[src/rtl/sent_tx_channel.sv]
// SENT transmitter channel: accepts a per-channel configuration and streams
// SYNC/STATUS/DATA/CRC(/PAUSE) frames back to back on the sent_out line.
module sent_tx_channel #(
  parameter int CLK_FREQ_MHZ = 100,
  parameter int CHANNEL_ID   = 0
) (
  input  logic        clk,
  input  logic        rst_n,
  input  logic        sent_config_vld,
  input  logic [7:0]  sent_config_channel,
  input  logic [7:0]  sent_ctick_len,
  input  logic [7:0]  sent_ltick_len,
  input  logic [1:0]  sent_pause_mode,
  input  logic [15:0] sent_pause_len,
  input  logic        sent_crc_mode,
  input  logic [3:0]  sent_status_nibble,
  input  logic [2:0]  sent_data_len,
  input  logic [23:0] sent_data_nibble,
  output logic        sent_out,
  output logic        sent_busy,
  output logic        sent_frame_done,
  output logic        sent_cfg_err
);

  localparam int PW = (CLK_FREQ_MHZ > 1) ? $clog2(CLK_FREQ_MHZ) : 1;
  localparam logic [PW-1:0] PRESC_MAX  = PW'(CLK_FREQ_MHZ - 1);
  localparam logic [16:0] SYNC_TICKS   = 17'd56;
  localparam logic [16:0] VAR_FRAME    = 17'd270;
  localparam logic [16:0] MIN_PAUSE    = 17'd12;
  localparam logic [7:0]  MY_CHANNEL   = 8'(CHANNEL_ID);

  typedef enum logic [2:0] {S_IDLE, S_SYNC, S_STATUS, S_DATA, S_CRC, S_PAUSE} state_t;

  typedef struct packed {
    logic [7:0]  ctick;
    logic [7:0]  ltick;
    logic [1:0]  pause_mode;
    logic [15:0] pause_len;
    logic        crc_mode;
    logic [3:0]  status;
    logic [2:0]  data_len;
    logic [23:0] data;
  } cfg_t;

  cfg_t        cfg_in;
  cfg_t        pend_reg;
  cfg_t        act_reg;
  logic        pend_vld_reg;
  state_t      state_reg;
  logic [PW-1:0] presc_reg;
  logic [7:0]  tick_reg;
  logic [16:0] sym_tick_reg;
  logic [16:0] sym_len_reg;
  logic [16:0] frame_ticks_reg;
  logic [2:0]  nib_idx_reg;
  logic [3:0]  crc_reg;
  logic        sent_out_reg;
  logic        busy_reg;
  logic        frame_done_reg;
  logic        cfg_err_reg;

  logic        cfg_hit;
  logic        cfg_ok;
  logic        presc_wrap;
  logic        tick_end;
  logic        sym_last;
  logic        frame_end;
  logic [16:0] frame_total;
  logic [16:0] pause_raw;
  logic [16:0] pause_ticks;
  logic [3:0]  nib [8];

  function automatic logic [16:0] nib_len(input logic [3:0] v);
    return 17'd12 + {13'd0, v};
  endfunction

  // CRC-4 over the data nibbles (MSB first), plus one zero nibble in recommended mode
  function automatic logic [3:0] crc4(input logic [23:0] data, input logic [2:0] len,
                                      input logic rec);
    logic [3:0]  c;
    logic [23:0] d;
    logic        b;
    logic        fb;
    c = 4'b0101;
    d = data;
    for (int i = 0; i < 7; i++) begin
      if ((i < int'(len)) || (rec && (i == int'(len)))) begin
        for (int j = 0; j < 4; j++) begin
          b  = (i < int'(len)) ? d[23] : 1'b0;
          fb = c[3] ^ b;
          c  = {c[2:0], 1'b0};
          if (fb) c = c ^ 4'b1101;
          d  = d << 1;
        end
      end
    end
    return c;
  endfunction

  for (genvar gi = 0; gi < 8; gi++) begin : g_nib
    if (gi < 6) begin : g_data
      assign nib[gi] = act_reg.data[23 - 4*gi -: 4];
    end else begin : g_pad
      assign nib[gi] = 4'd0;
    end
  end

  assign cfg_in = '{ctick: sent_ctick_len, ltick: sent_ltick_len,
                    pause_mode: sent_pause_mode, pause_len: sent_pause_len,
                    crc_mode: sent_crc_mode, status: sent_status_nibble,
                    data_len: sent_data_len, data: sent_data_nibble};

  always_comb begin
    cfg_hit    = sent_config_vld && (sent_config_channel == MY_CHANNEL);
    cfg_ok     = (sent_ctick_len >= 8'd3) && (sent_ctick_len <= 8'd90) &&
                 (sent_ltick_len >= 8'd4) &&
                 (sent_data_len != 3'd0) && (sent_data_len != 3'd7);
    presc_wrap = (presc_reg == PRESC_MAX);
    tick_end   = presc_wrap && (tick_reg == act_reg.ctick - 8'd1);
    sym_last   = tick_end && (sym_tick_reg == sym_len_reg - 17'd1);
    // Only meaningful in CRC: ticks from the start of SYNC through the end of CRC
    frame_total = frame_ticks_reg + sym_len_reg;
    case (act_reg.pause_mode)
      2'd1:    pause_raw = {1'b0, act_reg.pause_len};
      2'd2:    pause_raw = VAR_FRAME + {1'b0, act_reg.pause_len} - frame_total;
      default: pause_raw = 17'd0;
    endcase
    pause_ticks = pause_raw;
    if ((act_reg.pause_mode == 2'd1 || act_reg.pause_mode == 2'd2) && (pause_raw < MIN_PAUSE))
      pause_ticks = MIN_PAUSE;
    frame_end = sym_last && ((state_reg == S_PAUSE) ||
                             ((state_reg == S_CRC) && (pause_ticks == 17'd0)));
  end

  always_ff @(posedge clk or negedge rst_n) begin
    if (!rst_n) begin
      pend_reg     <= '0;
      pend_vld_reg <= 1'b0;
      cfg_err_reg  <= 1'b0;
    end else begin
      cfg_err_reg <= cfg_hit && !cfg_ok;
      if (cfg_hit && cfg_ok) begin
        pend_reg     <= cfg_in;
        pend_vld_reg <= 1'b1;
      end
    end
  end

  always_ff @(posedge clk or negedge rst_n) begin
    if (!rst_n) begin
      state_reg       <= S_IDLE;
      act_reg         <= '0;
      presc_reg       <= '0;
      tick_reg        <= '0;
      sym_tick_reg    <= '0;
      sym_len_reg     <= '0;
      frame_ticks_reg <= '0;
      nib_idx_reg     <= '0;
      crc_reg         <= '0;
      sent_out_reg    <= 1'b1;
      busy_reg        <= 1'b0;
      frame_done_reg  <= 1'b0;
    end else begin
      frame_done_reg <= 1'b0;
      crc_reg        <= crc4(act_reg.data, act_reg.data_len, act_reg.crc_mode);
      if (state_reg == S_IDLE) begin
        if (pend_vld_reg) begin
          act_reg         <= pend_reg;
          state_reg       <= S_SYNC;
          busy_reg        <= 1'b1;
          sent_out_reg    <= 1'b0;
          sym_len_reg     <= SYNC_TICKS;
          frame_ticks_reg <= '0;
          presc_reg       <= '0;
          tick_reg        <= '0;
          sym_tick_reg    <= '0;
        end
      end else begin
        presc_reg <= presc_wrap ? '0 : presc_reg + PW'(1);
        if (presc_wrap) tick_reg <= tick_end ? 8'd0 : tick_reg + 8'd1;
        if (tick_end && !sym_last) begin
          sym_tick_reg <= sym_tick_reg + 17'd1;
          sent_out_reg <= (sym_tick_reg + 17'd1) >= {9'd0, act_reg.ltick};
        end
        if (sym_last) begin
          sym_tick_reg <= '0;
          sent_out_reg <= 1'b0;
          case (state_reg)
            S_SYNC: begin
              state_reg       <= S_STATUS;
              sym_len_reg     <= nib_len(act_reg.status);
              frame_ticks_reg <= frame_total;
            end
            S_STATUS: begin
              state_reg       <= S_DATA;
              nib_idx_reg     <= '0;
              sym_len_reg     <= nib_len(nib[0]);
              frame_ticks_reg <= frame_total;
            end
            S_DATA: begin
              frame_ticks_reg <= frame_total;
              if (nib_idx_reg == act_reg.data_len - 3'd1) begin
                state_reg   <= S_CRC;
                sym_len_reg <= nib_len(crc_reg);
              end else begin
                nib_idx_reg <= nib_idx_reg + 3'd1;
                sym_len_reg <= nib_len(nib[nib_idx_reg + 3'd1]);
              end
            end
            S_CRC: begin
              if (pause_ticks != 17'd0) begin
                state_reg   <= S_PAUSE;
                sym_len_reg <= pause_ticks;
              end
            end
            default: ;
          endcase
        end
        // Frame boundary: the only place a pending configuration becomes active.
        // frame_done is registered, so it is high in the first cycle of the next SYNC.
        if (frame_end) begin
          state_reg       <= S_SYNC;
          act_reg         <= pend_reg;
          sym_len_reg     <= SYNC_TICKS;
          frame_ticks_reg <= '0;
          frame_done_reg  <= 1'b1;
          presc_reg       <= '0;
          tick_reg        <= '0;
        end
      end
    end
  end

  assign sent_out        = sent_out_reg;
  assign sent_busy       = busy_reg;
  assign sent_frame_done = frame_done_reg;
  assign sent_cfg_err    = cfg_err_reg;

endmodule

[config.mk]
export PLATFORM = ihp-sg13g2
export DESIGN_NAME = sent_tx_channel
export DESIGN_NICKNAME = d
export VERILOG_FILES = /design/src/rtl/sent_tx_channel.sv
export SDC_FILE = /design/constraint.sdc
export NUM_CORES = 1
export LEC_CHECK = 0
export ABC_AREA = 1
export BUFFER_PORTS_ARGS = -buffer_cell sg13g2_buf_1
export CAP_MARGIN = 20
export CORE_ASPECT_RATIO = 1.1
export CORE_MARGIN = 24
export CORE_UTILIZATION = 45
export CTS_CLUSTER_DIAMETER = 60
export DETAILED_ROUTE_END_ITERATION = 6
export PLACE_DENSITY_LB_ADDON = 0.2
export SKIP_CTS_REPAIR_TIMING = 1
export SLEW_MARGIN = 20
export SYNTH_ARGS = -nofsm -noshare
export SYNTH_HDL_FRONTEND = slang
export SYNTH_SLANG_ARGS = --single-unit
[constraint.sdc]
create_clock -name clk -period 8.2 [get_ports clk]
set_input_delay 0.41 -clock clk [delete_from_list [all_inputs] [get_ports clk]]
set_output_delay 0.41 -clock clk [all_outputs]
set_load 0.03 [all_outputs]
==> impl_metrics.ini, run 1 <==
[detailed_routing]
drtIter0Drc = 682
drt-metal2-wl_um = 25600
first_pass_iters = 5
routed_wl_um = 46600
routed_via_density = 5.95
wl_per_cell_um = 22.9
num_vias = 12100
wl_metal3_um = 19600
ant_nets = 0
route.metal4.wl_um = 1420
route.detailed.drc = 0

[global_route]
grt_max_degree = 9
gr-usage-metal2 = 0.192
grt_remaining_overflow = 0
grt_use_metal4 = 0.000209
track_usage = 0.0744
globalRoutemetal3Util = 0.113
top_usage_layer = Metal2
grt_pass1_vias = 12000
antenna_found_initial = 0
grt_pass1_wl_um = 74500

[timing]
setup_viol = 0
slew_headroom = 0.844
drv_fanout = 0
clock_skew_ns = 0.0117
min_period_ns = 4.08
drv_slew = 0
setup_ws_ns = 4.12
finalSetupTns_ns = 0
finalCritPeriodShare = 0.497
finalHoldViolCount = 0
rsz0062_at_grt = false
worstMarginPinSlew_ns = 0.392
fmax_mhz = 245

[logic_synthesis]
yosysTopAreaCellShare = 0.412
synth_area_sq_um = 25300
synth_cells = 1914
ys_ff_latch = 213
yosysUniqueCellTypes = 37
yosysWarnings = 1
synth_area_leaders = dfrbpq_1 (41%), nand2_1 (12%), o21ai_1 (8.8%)
syn_area_per_cell_sq_um = 13.2
synthFlopType = dfrbpq_1
synth_area_leader_cell = dfrbpq_1
yosysSeqAreaShare = 0.412
synth_nets = 1991

[clock_tree]
clock_latency_ns = 0.29
clockBufferDepth = 3
h-tree-depth = 3
cts_tree = done
clkSinkCount = 213
path_clk_slew_ns = 0.02
cts-root-buf = buf_8
cts_buffers = 39

[setup_path]
worstSetupEndpointType = flip-flop
crit_path_max_incr_delay_ns = 0.29
worstPathRequired_ns = 8.36
arrival_ns = 4.23
r2r_slack_ns = 4.12
critPathKind = reg -> reg
critPathSlowestCell = nand4_1
worst_setup_path_start_kind = flip-flop
crit_buf_inv = 16
worstPathMaxFanout = 8
cp_common_cell = inv_1
cp_top_family = simple AND/OR/NAND/NOR gates

[finish]
final_area_sq_um = 27100
diodes = 0
final_common_cell = nand2_1
area_growth_pct = 7.09
layout_common_cells = nand2_1 (408), inv_1 (263), o21ai_1 (245)
drive_above_1_share = 0.0712
nets = 2106

[die]
die_y_um = 297
initial_core_util = 0.456
core_sq_um = 55500
dieArea_sq_um = 81400
rows = 65
ios = 81
tap_cells = 0
die_w_um = 274

[power]
p_per_area_nw_per_um2 = 87.6
p_leak_nw = 1910
worst_ir_drop_vdd_mv = 3.46

[place]
dp_slack_ns = 4.12
place.gp.congestion = 0.511
portBuffers = 80
dpl.hpwl_um = 38200
placed_cell_area_sq_um = 25400

[outcome]
outcome = completed

[run]
cap_violations = 0

[hold_path]
min_path_type = in -> reg
-- logic make-up after synthesis --
kind of cell | count (synthesis) | synth area share
AOI/OAI and AO/OA | 347 | 0.128
xor gates and xnor gates | 110 | 0.0630
buffers and inverters | 373 | 0.109
DFF | 213 | 0.412
muxes | 13 | 0.00931
and+or+nand+nor | 858 | 0.279
-- synthesized netlist by cell type, drive strengths merged (7+ instances only) --
cell / count
nor4: 12
nor2: 144
a21o: 8
a22oi: 18
xor2: 28
xnor2: 82
nand2: 474
and2: 9
buf: 103
nor2b: 15
inv: 270
o21ai: 245
nor3: 20
a21oi: 71
dfrbpq: 213
nand3: 121
mux2: 13
nand4: 7
nand2b: 41
-- metrics by stage --
stage	power (mW)	utilization	cells	hold WS [ns]
floorplan	1.36	-	1914	0.256
finish	2.38	0.488	2037	0.278
global placement	1.38	0.456	1988	0.270
global route	2.43	0.488	2037	0.243
detailed placement	1.38	0.456	1988	0.284
CTS	2.39	0.488	2037	0.246
-- power by group --
part	switching, mW	internal, mW
sequential	0.00148	1.33
clock	0.326	0.677
combinational	0.0243	0.0120
-- worst reg2reg max path: cells and delay by family, from the launching register on --
kind                      cells  stage delay, ns
AOI/OAI and AO/OA             1            0.11
xor gates and xnor gates      1            0.12
buffers and inverters        16            1.28
DFF                           1            0.21
and+or+nand+nor              20            2.25
-- path summary, 6_finish.rpt --
| check | from | end | cells past startpoint |
|---|---|---|---|
| setup / recovery | sym_len_reg[0]$_DFFE_PN0P_ | act_reg[43]$_DFFE_PN0P_ | 38 |
| hold / removal | sent_data_nibble[3] | pend_reg[3]$_DFFE_PN0P_ | 3 |
| setup reg to reg | sym_len_reg[0]$_DFFE_PN0P_ | act_reg[43]$_DFFE_PN0P_ | 38 |
| hold reg to reg | act_reg[56]$_DFFE_PN0P_ | act_reg[56]$_DFFE_PN0P_ | 2 |
| max in group asynchronous | rst_n | sym_tick_reg[9]$_DFFE_PN0P_ | 8 |
| min in group asynchronous | rst_n | pend_reg[20]$_DFFE_PN0P_ | 1 |
-- layer usage --
metal	vias up	share of wire
Metal1	6475	-
Metal2	5419	0.55
Metal3	216	0.42
Metal4	0	0.030
Metal5	-	0
-- layout make-up --
cell class | count | area (sq um)
fill | 3329 | 28400
inverter | 270 | 1490
timing repair buffer | 177 | 1280
sequential | 213 | 10400
multi-input combinational | 1328 | 12100
clock inverter | 6 | 49.0
clock buffer | 43 | 1730
Note: power is estimated with default switching activity, not from simulation.
==> inputs of run 2 (changes only) <==
==> constraint.sdc (replaced) <==
create_clock -name clk -period 3.9 [get_ports clk]
set_input_delay 0.195 -clock clk [delete_from_list [all_inputs] [get_ports clk]]
set_output_delay 0.195 -clock clk [all_outputs]
set_load 0.03 [all_outputs]
==> run 2 against run 1 <==
Effect of this change:
- non-clock buffer count rose by 39
- register-to-register slack got worse by 3.8 ns
- combinational power rose by 110%
- clock power rose by 120%
- global-route usage rose by 0.21 points
- sequential cell count did not move
- final cell count rose by 2.1%
- clock skew fell by 0.00061 ns
- fmax rose by 13%
- final area rose by 1.8%
- first-iteration DRC count fell by 1.5%
- largest cell class unchanged
==> impl_metrics.ini, run 2 (synthesis gave the netlist of run 1 again) <==
[outcome]
outcome = completed

[timing]
finalHoldViolCount = 0
worstMarginPinSlew_ns = 0.430
setup_viol = 0
clock_skew_ns = 0.0111
drv_fanout = 0
hold_ws_ns = 0.0584
drv_slew = 0
fmax_mhz = 276
slew_headroom = 0.828
min_period_ns = 3.62
finalCritPeriodShare = 0.928

[hold_path]
min_path_type = in -> reg
min_from = sent_data_nibble[18]

[clock_tree]
clockBufferDepth = 3
clkSinkCount = 213
cts_buffers = 40
cts-root-buf = buf_8
h-tree-depth = 3
cts_tree = done
path_clk_slew_ns = 0.02
clock_latency_ns = 0.30

[place]
place.gp.congestion = 0.534
dpl.hpwl_um = 38900
dp_cells = 2009
portBuffers = 80

[setup_path]
crit_path_max_incr_delay_ns = 0.18
crit_start = act_reg[26]$_DFFE_PN0P_
worstPathMaxFanout = 7
cp_common_cell = nand2_2
arrival_ns = 3.79
critPathKind = reg -> reg
worstPathRequired_ns = 4.07
worst_setup_path_start_kind = flip-flop
critPathSlowestCell = dfrbpq_1
r2r-start = act_reg[26]$_DFFE_PN0P_
worstSetupEndpointType = flip-flop

[die]
dieArea_sq_um = 81400
die_w_um = 274
rows = 65
core_sq_um = 55500
initial_core_util = 0.456
ios = 81
die_y_um = 297
tap_cells = 0

[power]
sw_frac_of_total = 0.149
power_switching_uw = 766
combPwrFrac = 0.015
p_per_area_nw_per_um2 = 186
pwr-share-clk = 0.437
seq_power_share = 0.548
worst_ir_drop_vdd_mv = 4.25
p_int_mw = 4.36
p_leak_nw = 1890

[detailed_routing]
routed_wl_um = 48000
drtIter0Drc = 672
ant_nets = 0
num_vias = 12100
first_pass_iters = 4
route.detailed.drc = 0
wl_per_cell_um = 23.1
routed_via_density = 5.80

[finish]
instances_no_fill = 2080
diodes = 0
area_growth_pct = 9.04
final_common_cell = nand2_1
nets = 2146
layout_common_cells = nand2_1 (405), inv_1 (264), o21ai_1 (245)
drive_above_1_share = 0.0856
final_util = 0.497

[run]
cap_violations = 0

[global_route]
grt_remaining_overflow = 0
grt_pass1_vias = 12000
antenna_found_initial = 0
grt_max_degree = 9
grt_pass1_wl_um = 75900
track_usage = 0.0765
==> run 2: layout make-up <==
type / instances / area (sq um)
clock buffer: 48 / 1870
clock inverter: 5 / 34.5
fill: 3279 / 27900
inverter: 270 / 1490
multi-input combinational: 1328 / 12200
sequential: 213 / 10400
timing repair buffer: 216 / 1630
==> run 2: worst paths after layout <==
check / to / slack (ns) / cells past startpoint
hold reg to reg: act_reg[36]$_DFFE_PN0P_ / 0.29 / 2
hold / removal: pend_reg[18]$_DFFE_PN0P_ / 0.06 / 3
max in group asynchronous: sym_tick_reg[14]$_DFFE_PN0P_ / 2.44 / 6
setup / recovery: crc_reg[2]$_DFF_PN0_ / 0.28 / 43
setup reg to reg: crc_reg[2]$_DFF_PN0_ / 0.28 / 43
min in group asynchronous: pend_reg[20]$_DFFE_PN0P_ / 0.28 / 1
==> run 2: power by group through the flow <==
stage	clock [mW]	sequential, mW	combinational (mW)
after global placement	0	2.83	0.0771
after floorplan	0	2.83	0.0185
after detailed placement	0	2.83	0.0787
final	2.24	2.81	0.0774
after global routing	2.35	2.81	0.0886
after CTS	2.27	2.81	0.0792
==> run 2: routing by layer <==
layer	vias up	global-route usage	routed length, um
Metal1	6556	-	-
Metal2	5288	0.201	26700
Metal3	222	0.113	19500
Metal4	0	0.00199	1770
Metal5	-	0	0
==> run 2: worst max-delay path: cells and delay by family, from the launching register on <==
family                    cells  cell delay (ns)
and+or+nand+nor              37             2.59
buffers and inverters         4             0.49
xor gates and xnor gates      2             0.21
DFF                           1             0.18
==> run 2: metrics by stage <==
stage | worst slack [ns] | cell area, sq um | setup TNS [ns] | power, mW
finish | 0.282 | 27600 | 0 | 5.13
global route | -0.0330 | 27600 | -0.0711 | 5.25
CTS | 0.0349 | 27400 | 0 | 5.16
detailed placement | 0.0762 | 25500 | 0 | 2.91
global placement | 0.117 | 25500 | 0 | 2.91
floorplan | 0.752 | 25300 | 0 | 2.85
